`src/rtl/io_serial_peer.sv`:
```
// Host-side endpoint of the AGC IO UART link: serializes channel updates onto tx
// and deserializes AGC channel-write frames arriving on rx (3-byte 8N1 frames).
module io_serial_peer #(
    parameter int CLKS_PER_BIT = 16,
    parameter int TIMEOUT_CLKS = 320
) (
    input  logic        clock,
    input  logic        reset,
    input  logic        rx,
    output logic        tx,
    input  logic        upd_valid,
    output logic        upd_ready,
    input  logic [4:0]  upd_sel,
    input  logic [14:0] upd_data,
    output logic        wr_valid,
    output logic [4:0]  wr_sel,
    output logic [14:0] wr_data,
    output logic        frame_err
);

    localparam int CW = $clog2(CLKS_PER_BIT);
    localparam int TW = $clog2(TIMEOUT_CLKS + 1);
    localparam logic [CW-1:0] BIT_LAST  = CW'(CLKS_PER_BIT - 1);
    localparam logic [CW-1:0] HALF_LAST = CW'(CLKS_PER_BIT / 2 - 1);
    localparam logic [TW-1:0] TO_LAST   = TW'(TIMEOUT_CLKS);

    typedef enum logic [1:0] {S_IDLE, S_START, S_DATA, S_STOP} uartState_e;

    function automatic logic [7:0] pickByte(input logic [23:0] frame, input logic [1:0] idx);
        case (idx)
            2'd0:    pickByte = frame[23:16];
            2'd1:    pickByte = frame[15:8];
            default: pickByte = frame[7:0];
        endcase
    endfunction

    uartState_e  txState_q, txState_d;
    logic [CW-1:0] txCnt_q, txCnt_d;
    logic [2:0]  txBit_q, txBit_d;
    logic [1:0]  txByte_q, txByte_d;
    logic [23:0] txFrame_q, txFrame_d;
    logic        tx_q, tx_d;
    logic [7:0]  txCurByte;
    logic        updAccept;

    assign upd_ready = (txState_q == S_IDLE) && !reset;
    assign updAccept = upd_valid && upd_ready;
    assign tx        = tx_q;

    // tx is registered from the next-state values so the line never glitches
    always_comb begin
        txState_d = txState_q;
        txCnt_d   = txCnt_q;
        txBit_d   = txBit_q;
        txByte_d  = txByte_q;
        txFrame_d = txFrame_q;
        tx_d      = 1'b1;
        case (txState_q)
            S_IDLE: begin
                if (updAccept) begin
                    txFrame_d = {3'b101, upd_sel, 1'b0, upd_data};
                    txState_d = S_START;
                    txCnt_d   = '0;
                    txBit_d   = '0;
                    txByte_d  = '0;
                end
            end
            default: begin
                if (txCnt_q == BIT_LAST) begin
                    txCnt_d = '0;
                    case (txState_q)
                        S_START: begin
                            txState_d = S_DATA;
                            txBit_d   = '0;
                        end
                        S_DATA: begin
                            if (txBit_q == 3'd7) txState_d = S_STOP;
                            else                 txBit_d   = txBit_q + 3'd1;
                        end
                        S_STOP: begin
                            if (txByte_q == 2'd2) begin
                                txState_d = S_IDLE;
                                txByte_d  = '0;
                            end else begin
                                txState_d = S_START;
                                txByte_d  = txByte_q + 2'd1;
                            end
                        end
                        default: txState_d = S_IDLE;
                    endcase
                end else begin
                    txCnt_d = txCnt_q + CW'(1);
                end
            end
        endcase
        txCurByte = pickByte(txFrame_d, txByte_d);
        case (txState_d)
            S_START: tx_d = 1'b0;
            S_DATA:  tx_d = txCurByte[txBit_d];
            default: tx_d = 1'b1;
        endcase
    end

    always_ff @(posedge clock) begin
        if (reset) begin
            txState_q <= S_IDLE;
            txCnt_q   <= '0;
            txBit_q   <= '0;
            txByte_q  <= '0;
            txFrame_q <= '0;
            tx_q      <= 1'b1;
        end else begin
            txState_q <= txState_d;
            txCnt_q   <= txCnt_d;
            txBit_q   <= txBit_d;
            txByte_q  <= txByte_d;
            txFrame_q <= txFrame_d;
            tx_q      <= tx_d;
        end
    end

    logic        rxMeta_q, rxSync_q, rxPrev_q;
    uartState_e  rxState_q, rxState_d;
    logic [CW-1:0] rxCnt_q, rxCnt_d;
    logic [2:0]  rxBit_q, rxBit_d;
    logic [7:0]  rxShift_q, rxShift_d;
    logic [1:0]  rxIdx_q, rxIdx_d;
    logic [4:0]  rxSel_q, rxSel_d;
    logic [6:0]  rxHi_q, rxHi_d;
    logic [TW-1:0] idleCnt_q, idleCnt_d;
    logic        wrValid_q, wrValid_d;
    logic [4:0]  wrSel_q, wrSel_d;
    logic [14:0] wrData_q, wrData_d;
    logic        frameErr_q, frameErr_d;

    assign wr_valid  = wrValid_q;
    assign wr_sel    = wrSel_q;
    assign wr_data   = wrData_q;
    assign frame_err = frameErr_q;

    always_ff @(posedge clock) begin
        if (reset) begin
            rxMeta_q <= 1'b1;
            rxSync_q <= 1'b1;
            rxPrev_q <= 1'b1;
        end else begin
            rxMeta_q <= rx;
            rxSync_q <= rxMeta_q;
            rxPrev_q <= rxSync_q;
        end
    end

    // Header checks run as each byte completes so a bad byte resyncs immediately
    always_comb begin
        rxState_d  = rxState_q;
        rxCnt_d    = rxCnt_q;
        rxBit_d    = rxBit_q;
        rxShift_d  = rxShift_q;
        rxIdx_d    = rxIdx_q;
        rxSel_d    = rxSel_q;
        rxHi_d     = rxHi_q;
        idleCnt_d  = idleCnt_q;
        wrSel_d    = wrSel_q;
        wrData_d   = wrData_q;
        wrValid_d  = 1'b0;
        frameErr_d = 1'b0;
        case (rxState_q)
            S_IDLE: begin
                if (rxPrev_q && !rxSync_q) begin
                    rxState_d = S_START;
                    rxCnt_d   = '0;
                    idleCnt_d = '0;
                end else if (rxIdx_q != 2'd0) begin
                    if (idleCnt_q == TO_LAST) begin
                        frameErr_d = 1'b1;
                        rxIdx_d    = '0;
                        idleCnt_d  = '0;
                    end else begin
                        idleCnt_d = idleCnt_q + TW'(1);
                    end
                end
            end
            S_START: begin
                if (rxCnt_q == HALF_LAST) begin
                    rxCnt_d   = '0;
                    rxBit_d   = '0;
                    rxState_d = rxSync_q ? S_IDLE : S_DATA;
                end else begin
                    rxCnt_d = rxCnt_q + CW'(1);
                end
            end
            S_DATA: begin
                if (rxCnt_q == BIT_LAST) begin
                    rxCnt_d   = '0;
                    rxShift_d = {rxSync_q, rxShift_q[7:1]};
                    if (rxBit_q == 3'd7) rxState_d = S_STOP;
                    else                 rxBit_d   = rxBit_q + 3'd1;
                end else begin
                    rxCnt_d = rxCnt_q + CW'(1);
                end
            end
            default: begin
                if (rxCnt_q == BIT_LAST) begin
                    rxCnt_d   = '0;
                    rxState_d = S_IDLE;
                    idleCnt_d = '0;
                    if (!rxSync_q) begin
                        frameErr_d = 1'b1;
                        rxIdx_d    = '0;
                    end else begin
                        case (rxIdx_q)
                            2'd0: begin
                                if (rxShift_q[7:5] == 3'b101) begin
                                    rxSel_d = rxShift_q[4:0];
                                    rxIdx_d = 2'd1;
                                end else begin
                                    frameErr_d = 1'b1;
                                end
                            end
                            2'd1: begin
                                if (rxShift_q[7]) begin
                                    frameErr_d = 1'b1;
                                    rxIdx_d    = '0;
                                end else begin
                                    rxHi_d  = rxShift_q[6:0];
                                    rxIdx_d = 2'd2;
                                end
                            end
                            default: begin
                                wrValid_d = 1'b1;
                                wrSel_d   = rxSel_q;
                                wrData_d  = {rxHi_q, rxShift_q};
                                rxIdx_d   = '0;
                            end
                        endcase
                    end
                end else begin
                    rxCnt_d = rxCnt_q + CW'(1);
                end
            end
        endcase
    end

    always_ff @(posedge clock) begin
        if (reset) begin
            rxState_q  <= S_IDLE;
            rxCnt_q    <= '0;
            rxBit_q    <= '0;
            rxShift_q  <= '0;
            rxIdx_q    <= '0;
            rxSel_q    <= '0;
            rxHi_q     <= '0;
            idleCnt_q  <= '0;
            wrValid_q  <= 1'b0;
            wrSel_q    <= '0;
            wrData_q   <= '0;
            frameErr_q <= 1'b0;
        end else begin
            rxState_q  <= rxState_d;
            rxCnt_q    <= rxCnt_d;
            rxBit_q    <= rxBit_d;
            rxShift_q  <= rxShift_d;
            rxIdx_q    <= rxIdx_d;
            rxSel_q    <= rxSel_d;
            rxHi_q     <= rxHi_d;
            idleCnt_q  <= idleCnt_d;
            wrValid_q  <= wrValid_d;
            wrSel_q    <= wrSel_d;
            wrData_q   <= wrData_d;
            frameErr_q <= frameErr_d;
        end
    end

endmodule

```
`config.mk`:
```
export PLATFORM = asap7
export DESIGN_NAME = io_serial_peer
export DESIGN_NICKNAME = d
export VERILOG_FILES = /design/src/rtl/io_serial_peer.sv
export SDC_FILE = /design/constraint.sdc
export NUM_CORES = 1
export LEC_CHECK = 0
export ABC_AREA = 1
export BUFFER_PORTS_ARGS = -buffer_cell BUFx2_ASAP7_75t_R
export CORE_ASPECT_RATIO = 0.75
export CORE_UTILIZATION = 34
export CORNER = TC
export DETAILED_ROUTE_END_ITERATION = 7
export GPL_TIMING_DRIVEN = 0
export SYNTH_ARGS = -nofsm -noshare
export SYNTH_HDL_FRONTEND = slang
export SYNTH_SLANG_ARGS = --single-unit
```
`constraint.sdc`:
```
# times in ps, capacitances in fF
create_clock -name clock -period 340 [get_ports clock]
set_input_delay 34 -clock clock [delete_from_list [all_inputs] [get_ports clock]]
set_output_delay 34 -clock clock [all_outputs]
set_load 1 [all_outputs]
```
### Yosys cells after proc, flatten, opt, wreduce, memory -nomap -nowiden

Cells that the tools add are included.
W data, S select, Z words.

* add/subtract/negate cells: 6
* magnitude comparators: 1
* eq/ne operators: 28
* multiplexer cells: 64
* bitwise operators: 6
* reduce and logical (&&, ||, !) cells: 25

Operators with widths (number)
* $mux W24: 2
* $mux W2: 22
* $mux W9: 4
* $mux W4: 6
* $mux W3: 7
* $ne A2 B2 Y1 const B: 9
* $pmux W9 S2: 1
* $pmux W8 S2: 1
* $reduce_and A5 Y1: 3
* $pmux W2 S3: 2
* $pmux W3 S2: 2
* $eq A2 B1 Y1 const B: 5
* $eq A2 B2 Y1 const B: 5
* $mux W1: 10
* $add A9 B1 Y9 const B: 1
* $eq A3 B3 Y1 const B: 3
* $eq A9 B9 Y1 const B: 1
* $add A4 B1 Y4 const B: 2
* $eq A4 B4 Y1 const B: 2
* $logic_not A2 Y1: 4
* $pmux W2 S2: 2
* $pmux W4 S2: 1
* $reduce_and A4 Y1: 2
* $add A3 B1 Y3 const B: 2
* 18 further kinds: 31

* bits in registers: 101
* input bits: 24
* output and inout bits: 24
* logic and storage cells: 151

### Longest topological paths before layout

Gate-level depths: netlist of run 1.

* depth in word-level cells: 10
* gate-level depth with buffers: 14
* gate-level depth less buffers: 13

### Least setup slack after synthesis of run 1

Ideal clock, no wire load.

* path kind: register to register
* start point: register txCnt_q[1]
* end point: register tx_q, in the netlist tx
* library setup time: 20.6 ps
* arrival: 318.8 ps
* required time: 319.4 ps
* path slack: 0.6 ps
* cell stages (with the launch flop): 13
* path buffers: 0
* clock period less this slack: 339.4 ps
* cell sequence: DFFHQNx1 > NOR2x2 > NAND3x1 > INVx3 > NAND2x1 > AOI21x1 > NOR2x1 > NAND2x1 > NAND3x1 > NAND2x1 > NAND2x1 > AOI21x1 > AOI21x1

* word-level cells in the longest chain between the ends: 8
* elaborated cells between the ends (all ways): 15
* classes of those cells: eq/ne: 4; mux: 10; reduce/logical: 1

Ends and longest elaborated chain
* start: declaration: RTL line 38 `logic [CW-1:0] txCnt_q, txCnt_d;`
* start signal: assignment: RTL line 114 `txCnt_q <= txCnt_d;`
* $eq A4 B4 Y1 *: RTL line 69 `if (txCnt_q == BIT_LAST) begin`
* $mux W2: RTL line 69
* $mux W2: RTL line 58 `case (txState_q)`
* $eq A2 B1 Y1 or $logic_not A2 Y1 (tied branches): RTL line 30 `case (idx)`
* $pmux W8 S2: RTL line 30
* $bmux W1 S3: RTL line 99 `S_DATA: tx_d = txCurByte[txBit_d];`
* $mux W1 (implied by the code): RTL line 99
* $pmux W1 S2 *: RTL line 97 `case (txState_d)`
* end signal: assignment: RTL line 118 `tx_q <= tx_d;`
* end: declaration: RTL line 42 `logic tx_q, tx_d;`

Mark *: on every way between the ends. The rest lies on a longest branch, timed or not. The select of a mux whose other input is x is not followed.
A chain may end at the register's enable or synchronous reset.

### Final worst setup path of run 1

* start point: register txCnt_q[0]
* end point: register tx_q, in the netlist tx

The elaborated chain is that of the path after synthesis.

==> results of run 1 <==
state kept, by name, summed over array words and instances, names as in the netlist:
| name | flops |
|---|---|
| frame_err | 1 |
| idleCnt_q | 9 |
| rxBit_q | 3 |
| rxCnt_q | 4 |
| rxHi_q | 7 |
| rxIdx_q | 2 |
| rxMeta_q | 1 |
| rxPrev_q | 1 |
| rxSel_q | 5 |
| rxShift_q | 8 |
| rxState_q | 2 |
| rxSync_q | 1 |
| tx | 1 |
| txBit_q | 3 |
| txByte_q | 2 |
| txCnt_q | 4 |
| txFrame_q | 24 |
| txState_q | 2 |
| wr_data | 15 |
| wr_sel | 5 |
| wr_valid | 1 |
worst min path at each step:
stage / start / end / slack (ps) / depth (start not counted)
6_report: reset / rxBit_q[1]$_SDFFE_PP0P_ / 4 / 3
5_1_grt: upd_sel[0] / txFrame_q[16]$_SDFF_PP0_ / 0.1 / 3
3_3_place_gp: rxMeta_q$_SDFF_PP1_ / rxSync_q$_SDFF_PP1_ / 47 / 1
3_5_place_dp: rxMeta_q$_SDFF_PP1_ / rxSync_q$_SDFF_PP1_ / 47 / 1
4_1_cts: upd_sel[4] / txFrame_q[20]$_SDFF_PP0_ / 0.3 / 4
2_1_floorplan: rx / rxMeta_q$_SDFF_PP1_ / 44 / 1
layer usage:
layer	global-route usage (%)	up-vias	part of all wire, %	wire (um)
M5	2.195	0	3.5	50
M3	11.12	233	44	623
M4	1.721	52	7.0	100
M6	0	0	0	0
M1	-	2082	-	-
M2	16.27	2767	46	654
M7	0	-	0	0
power by group through the flow:
| stage | combinational (W) | clock, W | sequential [W] |
|---|---|---|---|
| final | 0.0000916 | 0.000275 | 0.000363 |
| after floorplan | 0.0000709 | 0 | 0.000379 |
| after CTS | 0.0000898 | 0.000279 | 0.000363 |
| after global placement | 0.0000853 | 0 | 0.000379 |
| after global routing | 0.0000963 | 0.000288 | 0.000363 |
| after detailed placement | 0.0000858 | 0 | 0.000379 |
metrics by stage:
step / hold WS (ps) / instance area (um2)
after global routing: 0.1477 / 84.37
after detailed placement: 46.66 / 78.94
final: 4.000 / 84.37
after floorplan: 44.12 / 72.90
after CTS: 0.3379 / 83.21
after global placement: 46.55 / 78.94
placed cells by master (no fill, tap or decap), drive strengths merged:
cell     count
AND2        31
AND3        23
AND4         3
AND5         1
AO21        44
AO22         2
AO32         1
AOI21       20
AOI211       2
BUF        112
CKINVDC      1
DFFHQN     101
INV         95
NAND2       82
NAND3        4
NOR2        56
NOR3         3
OA21        13
OA211       47
OAI21       23
OAI22        1
OR2          2
OR3          9
OR4          3
logic make-up (layout without fill, tap and decap cells):
logic type,Yosys count,in the layout
buf+inv,121,208
simple gates,217,217
flops,101,101
compound gates,153,153
layout make-up:
type / instances / area, um2
Buffer: 26 / 2.566
Clock buffer: 14 / 2.406
Clock inverter: 2 / 0.4666
Fill cell: 1039 / 124.9
Inverter: 94 / 4.243
Multi-Input combinational cell: 370 / 36.92
Sequential cell: 101 / 29.45
Tap cell: 92 / 2.683
Timing Repair Buffer: 72 / 5.642
worst max-delay path, delay by kind of cell, from the launching register on:
kind                   cells  cell delay [ps]
AO/OA/AOI/OAI              4               62
AND/OR/NAND/NOR            7              152
flip-flops                 1               70
buffers and inverters      2               46
repair_timing:
item / CTS / global route
pin swaps: 5 / 5
hold endpoints to repair: 8 / 1
gates resized for setup: 5 / 2
setup buffers: 8 / 11
endpoints found under the setup margin: 5 / 2
hold buffers: 6 / 1
==> run_summary.xml, run 1 <==
<?xml version="1.0" encoding="UTF-8"?>
<metrics>
  <group name="status">
    <metric name="run_status" unit="">completed</metric>
  </group>
  <group name="power">
    <metric name="ir_worst_vdd" unit="uV">2654</metric>
    <metric name="power_switching" unit="W">0.0001815</metric>
    <metric name="design_power_total" unit="W">0.0007294</metric>
    <metric name="p_seq_share" unit="%">49.8</metric>
    <metric name="pwr_density_cell" unit="mW/mm2">8645</metric>
    <metric name="sw_frac_of_total" unit="%">24.88</metric>
    <metric name="clock_share_of_power" unit="%">37.7</metric>
    <metric name="combinationalPowerShare" unit="%">12.6</metric>
    <metric name="internal-power" unit="W">0.0005479</metric>
    <metric name="p_leak" unit="nW">83.83</metric>
  </group>
  <group name="job">
    <metric name="max_cap_violations" unit="">0</metric>
  </group>
  <group name="setup_path">
    <metric name="reg2reg_setup_slack" unit="ps">0.07</metric>
    <metric name="crit_path_end" unit="">tx$_SDFF_PP1_</metric>
    <metric name="worst-endpoint-required" unit="ps">404</metric>
    <metric name="path_common_cell" unit="">NAND2x1</metric>
    <metric name="timing.setup.critical_path_class" unit="">reg -&gt; reg</metric>
    <metric name="cp_slowest_cell" unit="">DFFHQNx1</metric>
    <metric name="cp_slowest_stage_delay" unit="ps">70</metric>
    <metric name="r2r_end" unit="">tx$_SDFF_PP1_</metric>
    <metric name="cp_data_arrival_time" unit="ps">404</metric>
    <metric name="timing.critical_path.cells" unit="">NOR2x2, NAND3x2, INVx3, NAND2x1, NAND2x1, NAND2x2, INVx1, AOI21x1, NAND2x1, OAI21x1, NOR2x1, OAI21x1, AOI21x1</metric>
    <metric name="crit_fanout" unit="">8</metric>
    <metric name="critPathLaunch" unit="">txCnt_q[0]$_SDFFE_PP0P_</metric>
    <metric name="critPathLaunchType" unit="">flip-flop</metric>
    <metric name="reg2reg_depth" unit="">13</metric>
    <metric name="setup.worst_path.end_class" unit="">flip-flop</metric>
    <metric name="reg2reg_from" unit="">txCnt_q[0]$_SDFFE_PP0P_</metric>
  </group>
  <group name="yosys">
    <metric name="synth_nets" unit="">616</metric>
    <metric name="synth-compound-area-share" unit="%">22.80</metric>
    <metric name="most_numerous_cell_in_the_yosys_netlist" unit="">DFFHQNx1</metric>
    <metric name="post_synth_instance_area" unit="um2">72.90</metric>
    <metric name="synth_common_cells" unit="">101 x DFFHQNx1, 91 x INVx1, 79 x NAND2x1, 53 x NOR2x1, 47 x OA211x2</metric>
    <metric name="synth_seq_area_share" unit="%">40.40</metric>
    <metric name="share_of_the_synthesized_netlist_area_taken_by_xor_and_xnor_gates" unit="%">0</metric>
    <metric name="synth.lib_cells_used.distinct" unit="">32</metric>
    <metric name="synth.area.top_cells" unit="">DFFHQNx1 40%, NAND2x1 9.5%, OA211x2 7.5%, NOR2x1 6.4%, INVx1 5.5%</metric>
    <metric name="synthesis.area_per_instance" unit="um2">0.1231</metric>
    <metric name="synthAdderAreaFrac" unit="%">0</metric>
    <metric name="main_combinational_cell_family_by_area_after_synthesis" unit="">simple AND/OR/NAND/NOR gates</metric>
    <metric name="share_of_synthesized_registers_carrying_an_async_set_or_reset" unit="%">0</metric>
    <metric name="fraction_of_the_mapped_netlist_area_in_simple_logic_gates" unit="%">27.38</metric>
    <metric name="post_synthesis_register_bit_count" unit="">101</metric>
    <metric name="synthFlopType" unit="">DFFHQNx1</metric>
    <metric name="yosys.area.top_type" unit="">DFFHQNx1</metric>
    <metric name="synth.top_cell.area_share" unit="%">40.40</metric>
    <metric name="ys_warn_count" unit="">1</metric>
    <metric name="post_synth_inst_count" unit="">592</metric>
  </group>
  <group name="place">
    <metric name="gp_routability_congestion" unit="">0.5486</metric>
    <metric name="portBuffers" unit="">46</metric>
    <metric name="dpl_worst_slack" unit="ps">-40.37</metric>
    <metric name="place_inst" unit="">730</metric>
    <metric name="post-dp-hpwl" unit="mm">1.066</metric>
  </group>
  <group name="sta">
    <metric name="drv_slew" unit="">0</metric>
    <metric name="final-setup-viol-count" unit="">0</metric>
    <metric name="rsz_0062_raised_after_global_routing" unit="">yes</metric>
    <metric name="period_share" unit="%">99.98</metric>
    <metric name="layout_min_cycle_time" unit="ps">339.9</metric>
    <metric name="slew_headroom" unit="%">77.84</metric>
    <metric name="max_clock_freq" unit="GHz">2.942</metric>
    <metric name="setup_ws" unit="ps">0.07047</metric>
    <metric name="setup_total_negative_slack" unit="ps">0</metric>
    <metric name="timing_hold_violations_final" unit="">0</metric>
    <metric name="worst_slew_pin_slew" unit="ps">70.92</metric>
    <metric name="finClkSkew" unit="ps">5.379</metric>
  </group>
  <group name="clock_network">
    <metric name="clockBufferDepth" unit="">2</metric>
    <metric name="tritoncts" unit="">done</metric>
    <metric name="cts_max_level" unit="">3</metric>
    <metric name="cts_buffers" unit="">9</metric>
    <metric name="clockRootBuffer" unit="">BUFx4</metric>
    <metric name="worst_setup_hold_path_clk_slew" unit="ps">32</metric>
    <metric name="clkSinkCount" unit="">101</metric>
    <metric name="worstSkewPairLatency" unit="ps">68</metric>
  </group>
  <group name="floorplanning">
    <metric name="io-pin-count" unit="">48</metric>
    <metric name="die-height" unit="um">14.68</metric>
    <metric name="floorplan_die_area" unit="um2">277.6</metric>
    <metric name="floorplan.die.width" unit="um">18.91</metric>
    <metric name="core_area" unit="um2">209.3</metric>
    <metric name="floorplan.initialDensity" unit="%">34.84</metric>
    <metric name="fp-row-count" unit="">46</metric>
  </group>
  <group name="route">
    <metric name="detail_route.first_pass.iterations" unit="">4</metric>
    <metric name="antenna_violating_nets_post_route" unit="">0</metric>
    <metric name="viasPerCell" unit="">6.659</metric>
    <metric name="drtIter0Drc" unit="">145</metric>
    <metric name="route.detailed.drc" unit="">0</metric>
    <metric name="detailroute.via_count" unit="">5134</metric>
    <metric name="route.final.wire_length" unit="mm">1.429</metric>
    <metric name="wl_per_cell" unit="um">1.853</metric>
  </group>
  <group name="min_path">
    <metric name="hold_class" unit="">in -&gt; reg</metric>
  </group>
  <group name="grt">
    <metric name="gr-usage-all-layers" unit="%">6.399</metric>
    <metric name="grt_overflow" unit="">0</metric>
    <metric name="grt_start_max_net_pins" unit="">18</metric>
    <metric name="grt_pass1_vias" unit="">4628</metric>
    <metric name="wire_length_of_the_first_global_routing_pass" unit="mm">2.265</metric>
  </group>
  <group name="finish">
    <metric name="fin_util" unit="%">40.32</metric>
    <metric name="final_layout_size_suffix_gt1_share" unit="%">33.58</metric>
    <metric name="synthToLayoutAreaGrowth" unit="%">15.74</metric>
    <metric name="diodes_inserted" unit="">0</metric>
    <metric name="fin_nets" unit="">698</metric>
    <metric name="layoutNonFillerInstCount" unit="">771</metric>
  </group>
</metrics>
Note: power is estimated with default switching activity, not from simulation.
==> inputs of run 2 (changes only) <==
--- a/config.mk
+++ b/config.mk
@@ -8,6 +8,7 @@
 export ABC_AREA = 1
 export BUFFER_PORTS_ARGS = -buffer_cell BUFx2_ASAP7_75t_R
 export CORE_ASPECT_RATIO = 0.75
+export CORE_MARGIN = 3
 export CORE_UTILIZATION = 34
 export CORNER = TC
 export DETAILED_ROUTE_END_ITERATION = 7
==> run 2 against run 1 <==
Effect of this change: final cell count rose by 1.9%; combinational power rose by 5.0%; sequential share of layout area fell by 0.52 points; routed wire length rose by 5.7%; total power fell by 2.0%; sequential power barely moved; global-route usage fell by 2.2 points; non-clock buffer count rose by 15; critical path depth rose by 1; critical endpoint unchanged; largest power group unchanged; highest routed layer unchanged.
==> run_summary.xml, run 2 (synthesized netlist as in run 1, its figures left out) <==
<?xml version="1.0" encoding="UTF-8"?>
<metrics>
  <group name="power">
    <metric name="combinationalPowerShare" unit="%">13.5</metric>
    <metric name="p_seq_share" unit="%">50.8</metric>
    <metric name="p_leak" unit="nW">85.14</metric>
    <metric name="pwr_density_cell" unit="mW/mm2">8348</metric>
    <metric name="power_switching" unit="W">0.0001925</metric>
    <metric name="internal-power" unit="W">0.0005223</metric>
    <metric name="clock_share_of_power" unit="%">35.8</metric>
    <metric name="sw_frac_of_total" unit="%">26.93</metric>
    <metric name="ir_worst_vdd" unit="uV">3074</metric>
  </group>
  <group name="sta">
    <metric name="final-setup-viol-count" unit="">0</metric>
    <metric name="fin_hold_ws" unit="ps">4.458</metric>
    <metric name="slew_headroom" unit="%">76.13</metric>
    <metric name="timing_hold_violations_final" unit="">0</metric>
    <metric name="period_share" unit="%">98.43</metric>
    <metric name="worst_slew_pin_slew" unit="ps">76.38</metric>
    <metric name="layout_min_cycle_time" unit="ps">334.7</metric>
    <metric name="drv_slew" unit="">0</metric>
    <metric name="max_clock_freq" unit="GHz">2.988</metric>
    <metric name="finClkSkew" unit="ps">5.898</metric>
    <metric name="rsz_0062_raised_after_global_routing" unit="">yes</metric>
  </group>
  <group name="finish">
    <metric name="fin_util" unit="%">40.93</metric>
    <metric name="layout_common_cells" unit="">101 x DFFHQNx1, 88 x INVx1, 77 x NAND2x1</metric>
    <metric name="synthToLayoutAreaGrowth" unit="%">17.48</metric>
    <metric name="layoutNonFillerInstCount" unit="">786</metric>
    <metric name="final_common_cell" unit="">DFFHQNx1</metric>
    <metric name="fin_area" unit="um2">85.64</metric>
    <metric name="largest_register" unit="">txFrame_q</metric>
    <metric name="diodes_inserted" unit="">0</metric>
    <metric name="largest_register_ff_count" unit="">24</metric>
    <metric name="final_layout_size_suffix_gt1_share" unit="%">35.30</metric>
    <metric name="fin_nets" unit="">713</metric>
  </group>
  <group name="clock_network">
    <metric name="cts_max_level" unit="">3</metric>
    <metric name="worst_setup_hold_path_clk_slew" unit="ps">33</metric>
    <metric name="clockBufferDepth" unit="">2</metric>
    <metric name="tritoncts" unit="">done</metric>
    <metric name="clkSinkCount" unit="">101</metric>
    <metric name="worstSkewPairLatency" unit="ps">69</metric>
    <metric name="clockRootBuffer" unit="">BUFx4</metric>
    <metric name="cts_buffers" unit="">9</metric>
  </group>
  <group name="route">
    <metric name="route.detailed.drc" unit="">0</metric>
    <metric name="maxUsedRoutingLayer" unit="">M5</metric>
    <metric name="m2Wirelength" unit="um">650</metric>
    <metric name="wl_per_cell" unit="um">1.922</metric>
    <metric name="antenna_violating_nets_post_route" unit="">0</metric>
    <metric name="m3_wirelength" unit="um">699</metric>
    <metric name="detail_route.first_pass.iterations" unit="">4</metric>
    <metric name="route.final.wire_length" unit="mm">1.511</metric>
    <metric name="viasPerCell" unit="">6.587</metric>
    <metric name="detailroute.via_count" unit="">5177</metric>
    <metric name="drtIter0Drc" unit="">105</metric>
    <metric name="m4RoutedLength" unit="um">95</metric>
  </group>
  <group name="status">
    <metric name="run_status" unit="">completed</metric>
  </group>
  <group name="floorplanning">
    <metric name="die-height" unit="um">18.68</metric>
    <metric name="floorplan_die_area" unit="um2">427.9</metric>
    <metric name="core_area" unit="um2">209.3</metric>
    <metric name="fp-row-count" unit="">46</metric>
    <metric name="io-pin-count" unit="">48</metric>
    <metric name="floorplan.die.width" unit="um">22.91</metric>
    <metric name="floorplan.initialDensity" unit="%">34.84</metric>
  </group>
  <group name="min_path">
    <metric name="endpoint_of_the_worst_hold_timing_path" unit="">txFrame_q[3]$_SDFF_PP0_</metric>
    <metric name="hold_class" unit="">in -&gt; reg</metric>
    <metric name="timing.hold.worst_path_depth" unit="">4</metric>
    <metric name="hold_start" unit="">upd_data[3]</metric>
  </group>
  <group name="setup_path">
    <metric name="reg2reg_from" unit="">txState_q[1]$_SDFF_PP0_</metric>
    <metric name="critPathLaunchType" unit="">flip-flop</metric>
    <metric name="crit_fanout" unit="">10</metric>
    <metric name="cp_data_arrival_time" unit="ps">400</metric>
    <metric name="reg2reg_depth" unit="">14</metric>
    <metric name="reg2reg_setup_slack" unit="ps">5</metric>
    <metric name="setup.worst_path.end_class" unit="">flip-flop</metric>
    <metric name="r2r_end" unit="">tx$_SDFF_PP1_</metric>
    <metric name="timing.setup.critical_path_class" unit="">reg -&gt; reg</metric>
    <metric name="worst-endpoint-required" unit="ps">406</metric>
  </group>
  <group name="place">
    <metric name="placed_area" unit="um2">78.94</metric>
    <metric name="gp_routability_congestion" unit="">0.5231</metric>
    <metric name="post-dp-hpwl" unit="mm">1.143</metric>
    <metric name="place_inst" unit="">730</metric>
    <metric name="portBuffers" unit="">46</metric>
  </group>
  <group name="grt">
    <metric name="grt_overflow" unit="">0</metric>
    <metric name="gr-usage-all-layers" unit="%">4.182</metric>
    <metric name="grt_start_max_net_pins" unit="">20</metric>
    <metric name="grt_pass1_vias" unit="">4683</metric>
    <metric name="wire_length_of_the_first_global_routing_pass" unit="mm">2.337</metric>
  </group>
  <group name="job">
    <metric name="max_cap_violations" unit="">0</metric>
  </group>
</metrics>
[run 2: changes by cell type in the layout (fill, tap and decap cells not counted), sizes merged]
cell and delta:
BUF +12, INV +2, CKINVDC +1
[run 2: power by group through the flow]
stage	clock (W)	sequential, W	combinational (W)
final	0.000256	0.000363	0.0000962
after global routing	0.000271	0.000363	0.000101
after CTS	0.000261	0.000363	0.0000892
after detailed placement	0	0.000379	0.0000850
after global placement	0	0.000379	0.0000841
after floorplan	0	0.000379	0.0000709
[run 2: worst max path at each step]
| stage | end | start | cells past startpoint | slack (ps) |
|---|---|---|---|---|
| 6_report | tx$_SDFF_PP1_ | txState_q[1]$_SDFF_PP0_ | 14 | 5 |
| 5_1_grt | tx$_SDFF_PP1_ | txState_q[1]$_SDFF_PP0_ | 14 | -5 |
| 4_1_cts | tx$_SDFF_PP1_ | txCnt_q[0]$_SDFFE_PP0P_ | 11 | 2 |
| 3_5_place_dp | tx$_SDFF_PP1_ | txCnt_q[1]$_SDFFE_PP0P_ | 12 | -36 |
| 3_3_place_gp | tx$_SDFF_PP1_ | txCnt_q[1]$_SDFFE_PP0P_ | 12 | -34 |
| 2_1_floorplan | tx$_SDFF_PP1_ | txCnt_q[1]$_SDFFE_PP0P_ | 12 | 0.6 |
[run 2: area by class of cell]
class	instances	area, um2
plain buffers	26	2.566
clock buffers	11	1.793
clock inverters	5	1.050
fillers	1014	123.6
inverters	94	4.272
multi-input cells	370	36.92
flip-flops and latches	101	29.45
well taps	92	2.683
repair buffers	87	6.911
[run 2: layer usage]
metal / vias to the layer above / global-route usage [%]
M2: 2777 / 9.759
M1: 2112 / -
M4: 58 / 1.236
M7: - / 0
M3: 230 / 7.898
M5: 0 / 1.404
M6: 0 / 0
[run 2: through the flow]
| step | total power (W) | worst slack, ps | setup TNS, ps |
|---|---|---|---|
| after floorplan | 0.0004494 | 0.5503 | 0 |
| after global placement | 0.0004630 | -34.17 | -48.96 |
| after detailed placement | 0.0004638 | -36.37 | -44.72 |
| after CTS | 0.0007128 | 2.128 | 0 |
| after global routing | 0.0007346 | -4.564 | -4.564 |
| final | 0.0007149 | 5.322 | 0 |
[run 2: what timing repair did]
action | CTS | global route
pin swaps | 4 | 11
gates cloned | 0 | 1
hold buffers | 8 | 4
setup endpoints to repair | 5 | 2
endpoints found under the hold margin | 9 | 5
gates resized for setup | 5 | 7
setup buffers | 11 | 17
[run 2: worst max-delay path, cell delays in order, from the launching register on]
cell and delay (ps):
DFFHQNx1 58, BUFx6f 24, NAND2x2 24, NOR2x2 21
NAND2x2 30, INVx6 18, BUFx6f 22, BUFx6f 19
AO21x1 26, NAND2x1 16, NAND2x1 12, OAI21x1 14
NOR2x1 15, OAI21x1 15, AOI21x1 12
==> inputs of run 3 (changes only) <==
==> constraint.sdc (replaced) <==
# times in ps, capacitances in fF
create_clock -name clock -period 340 [get_ports clock]
set_input_delay 0 -clock clock [delete_from_list [all_inputs] [get_ports clock]]
set_output_delay 0 -clock clock [all_outputs]
set_load 1 [all_outputs]
==> run 3 against run 2 <==
Effect of this change: die area did not move; via count rose by 4.5%; sequential share of layout area fell by 1.1 points; combinational power rose by 8%; total power rose by 1.2%; count of clock-buffer cells in the layout did not move; maximum frequency fell by 0.52%; final cell count rose by 5.0%; critical path depth did not move.
==> run_summary.xml, run 3 (synthesized netlist as in run 1, its figures left out) <==
<?xml version="1.0" encoding="UTF-8"?>
<metrics>
  <group name="clock_network">
    <metric name="cts_max_level" unit="">3</metric>
    <metric name="tritoncts" unit="">done</metric>
    <metric name="clkSinkCount" unit="">101</metric>
    <metric name="cts_buffers" unit="">9</metric>
    <metric name="worst_setup_hold_path_clk_slew" unit="ps">33</metric>
    <metric name="worstSkewPairLatency" unit="ps">69</metric>
    <metric name="clockBufferDepth" unit="">2</metric>
    <metric name="clockRootBuffer" unit="">BUFx4</metric>
  </group>
  <group name="setup_path">
    <metric name="r2r_end" unit="">tx$_SDFF_PP1_</metric>
    <metric name="worst-endpoint-required" unit="ps">395</metric>
    <metric name="critPathLaunchType" unit="">flip-flop</metric>
    <metric name="reg2reg_from" unit="">txState_q[1]$_SDFF_PP0_</metric>
    <metric name="cp_data_arrival_time" unit="ps">392</metric>
    <metric name="crit_fanout" unit="">9</metric>
    <metric name="reg2reg_setup_slack" unit="ps">4</metric>
    <metric name="timing.setup.critical_path_class" unit="">reg -&gt; reg</metric>
    <metric name="setup.worst_path.end_class" unit="">flip-flop</metric>
    <metric name="reg2reg_depth" unit="">14</metric>
  </group>
  <group name="floorplanning">
    <metric name="floorplan_die_area" unit="um2">427.9</metric>
    <metric name="floorplan.initialDensity" unit="%">34.84</metric>
    <metric name="core_area" unit="um2">209.3</metric>
    <metric name="io-pin-count" unit="">48</metric>
    <metric name="fp-row-count" unit="">46</metric>
    <metric name="die-height" unit="um">18.68</metric>
    <metric name="floorplan.die.width" unit="um">22.91</metric>
  </group>
  <group name="min_path">
    <metric name="hold_start" unit="">upd_data[14]</metric>
    <metric name="endpoint_of_the_worst_hold_timing_path" unit="">txFrame_q[14]$_SDFF_PP0_</metric>
    <metric name="timing.hold.worst_path_depth" unit="">5</metric>
    <metric name="hold_class" unit="">in -&gt; reg</metric>
  </group>
  <group name="job">
    <metric name="max_cap_violations" unit="">0</metric>
  </group>
  <group name="sta">
    <metric name="rsz_0062_raised_after_global_routing" unit="">yes</metric>
    <metric name="layout_min_cycle_time" unit="ps">336.4</metric>
    <metric name="worst_slew_pin_slew" unit="ps">76.95</metric>
    <metric name="finClkSkew" unit="ps">5.945</metric>
    <metric name="max_clock_freq" unit="GHz">2.972</metric>
    <metric name="period_share" unit="%">98.95</metric>
    <metric name="timing_hold_violations_final" unit="">0</metric>
    <metric name="final-setup-viol-count" unit="">0</metric>
    <metric name="slew_headroom" unit="%">75.95</metric>
    <metric name="drv_slew" unit="">0</metric>
  </group>
  <group name="route">
    <metric name="drtIter0Drc" unit="">88</metric>
    <metric name="antenna_violating_nets_post_route" unit="">0</metric>
    <metric name="wl_per_cell" unit="um">1.898</metric>
    <metric name="route.detailed.drc" unit="">0</metric>
    <metric name="viasPerCell" unit="">6.560</metric>
    <metric name="detail_route.first_pass.iterations" unit="">4</metric>
    <metric name="route.final.wire_length" unit="mm">1.566</metric>
    <metric name="detailroute.via_count" unit="">5412</metric>
  </group>
  <group name="finish">
    <metric name="largest_register" unit="">txFrame_q</metric>
    <metric name="fin_nets" unit="">752</metric>
    <metric name="largest_register_ff_count" unit="">24</metric>
    <metric name="final_common_cell" unit="">BUFx2</metric>
    <metric name="fillCellCount" unit="">1009</metric>
    <metric name="synthToLayoutAreaGrowth" unit="%">21.32</metric>
    <metric name="diodes_inserted" unit="">0</metric>
    <metric name="final_layout_size_suffix_gt1_share" unit="%">38.74</metric>
    <metric name="layoutNonFillerInstCount" unit="">825</metric>
    <metric name="fin_area" unit="um2">88.44</metric>
    <metric name="layout_common_cells" unit="">118 x BUFx2, 101 x DFFHQNx1, 88 x INVx1</metric>
  </group>
  <group name="power">
    <metric name="pwr_density_cell" unit="mW/mm2">8180</metric>
    <metric name="p_leak" unit="nW">87.76</metric>
    <metric name="ir_worst_vdd" unit="uV">3102</metric>
  </group>
  <group name="grt">
    <metric name="grt_pass1_vias" unit="">4929</metric>
    <metric name="grt_overflow" unit="">0</metric>
    <metric name="wire_length_of_the_first_global_routing_pass" unit="mm">2.436</metric>
    <metric name="grt_start_max_net_pins" unit="">20</metric>
    <metric name="gr-usage-all-layers" unit="%">4.335</metric>
  </group>
  <group name="place">
    <metric name="portBuffers" unit="">46</metric>
    <metric name="place_inst" unit="">730</metric>
    <metric name="post-dp-hpwl" unit="mm">1.143</metric>
    <metric name="gp_routability_congestion" unit="">0.5231</metric>
    <metric name="placed_area" unit="um2">78.94</metric>
  </group>
  <group name="status">
    <metric name="run_status" unit="">completed</metric>
  </group>
</metrics>
[run 3: metrics by stage]
step	setup TNS (ps)	total power (W)	hold slack (ps)	util, %	setup slack [ps]
2_1_floorplan	0	0.0004494	10.12	-	0.5503
3_3_place_gp	-48.96	0.0004630	27.06	37.72	-34.17
3_5_place_dp	-44.72	0.0004638	27.04	37.72	-36.37
4_1_cts	0	0.0007221	1.096	41.51	2.128
5_1_grt	-7.862	0.0007421	0.4406	42.27	-7.862
6_report	0	0.0007235	4.224	42.27	3.581
[run 3: worst max-delay path, stage by stage, from the launching register on]
cell,delay [ps]
DFFHQNx1,58
BUFx6f,24
NAND2x2,24
NOR2x2,23
NAND2x2,31
INVx6,19
BUFx4f,29
NOR2x1,12
AO21x2,20
AOI21x1,12
NAND2x1,14
OAI21x1,12
NOR2x1,16
OAI21x1,11
AOI21x1,12
[run 3: routing by layer]
| metal | wire [um] | vias up | GRT usage, % |
|---|---|---|---|
| M4 | 100 | 54 | 1.263 |
| M3 | 745 | 253 | 8.654 |
| M6 | 0 | 0 | 0 |
| M2 | 659 | 2913 | 9.907 |
| M7 | 0 | - | 0 |
| M1 | - | 2190 | - |
| M5 | 61 | 2 | 1.093 |
[run 3: power breakdown]
part	switching, W	internal (W)	total [W]
sequential	0.00000367	0.000359	0.000363
clock	0.000138	0.000118	0.000257
combinational	0.0000538	0.0000498	0.000104
[run 3: area by class of cell]
class | instances | area [um2] | area share [%]
tap | 92 | 2.683 | 3.033
buffer | 26 | 2.566 | 2.901
multi-input combinational | 370 | 36.92 | 41.74
clock inverter | 5 | 1.050 | 1.187
clock buffer | 11 | 1.793 | 2.028
inverter | 94 | 4.272 | 4.830
sequential | 101 | 29.45 | 33.30
timing repair buffer | 126 | 9.710 | 10.98
[run 3: how the worst max path moves through the flow]
stage	start	slack, ps	depth (start not counted)	to
2_1_floorplan	txCnt_q[1]$_SDFFE_PP0P_	0.6	12	tx$_SDFF_PP1_
3_3_place_gp	txCnt_q[1]$_SDFFE_PP0P_	-34	12	tx$_SDFF_PP1_
3_5_place_dp	txCnt_q[1]$_SDFFE_PP0P_	-36	12	tx$_SDFF_PP1_
4_1_cts	txCnt_q[0]$_SDFFE_PP0P_	2	11	tx$_SDFF_PP1_
5_1_grt	txState_q[1]$_SDFF_PP0_	-8	14	tx$_SDFF_PP1_
6_report	txState_q[1]$_SDFF_PP0_	4	14	tx$_SDFF_PP1_
[run 3: repair_timing]
item | CTS | global route
resized for setup | 5 | 6
hold buffers | 53 | 1
setup buffers | 11 | 14
cloned | 0 | 1
endpoints found under the hold margin | 36 | 1
pin swaps | 4 | 9
endpoints found under the setup margin | 5 | 2
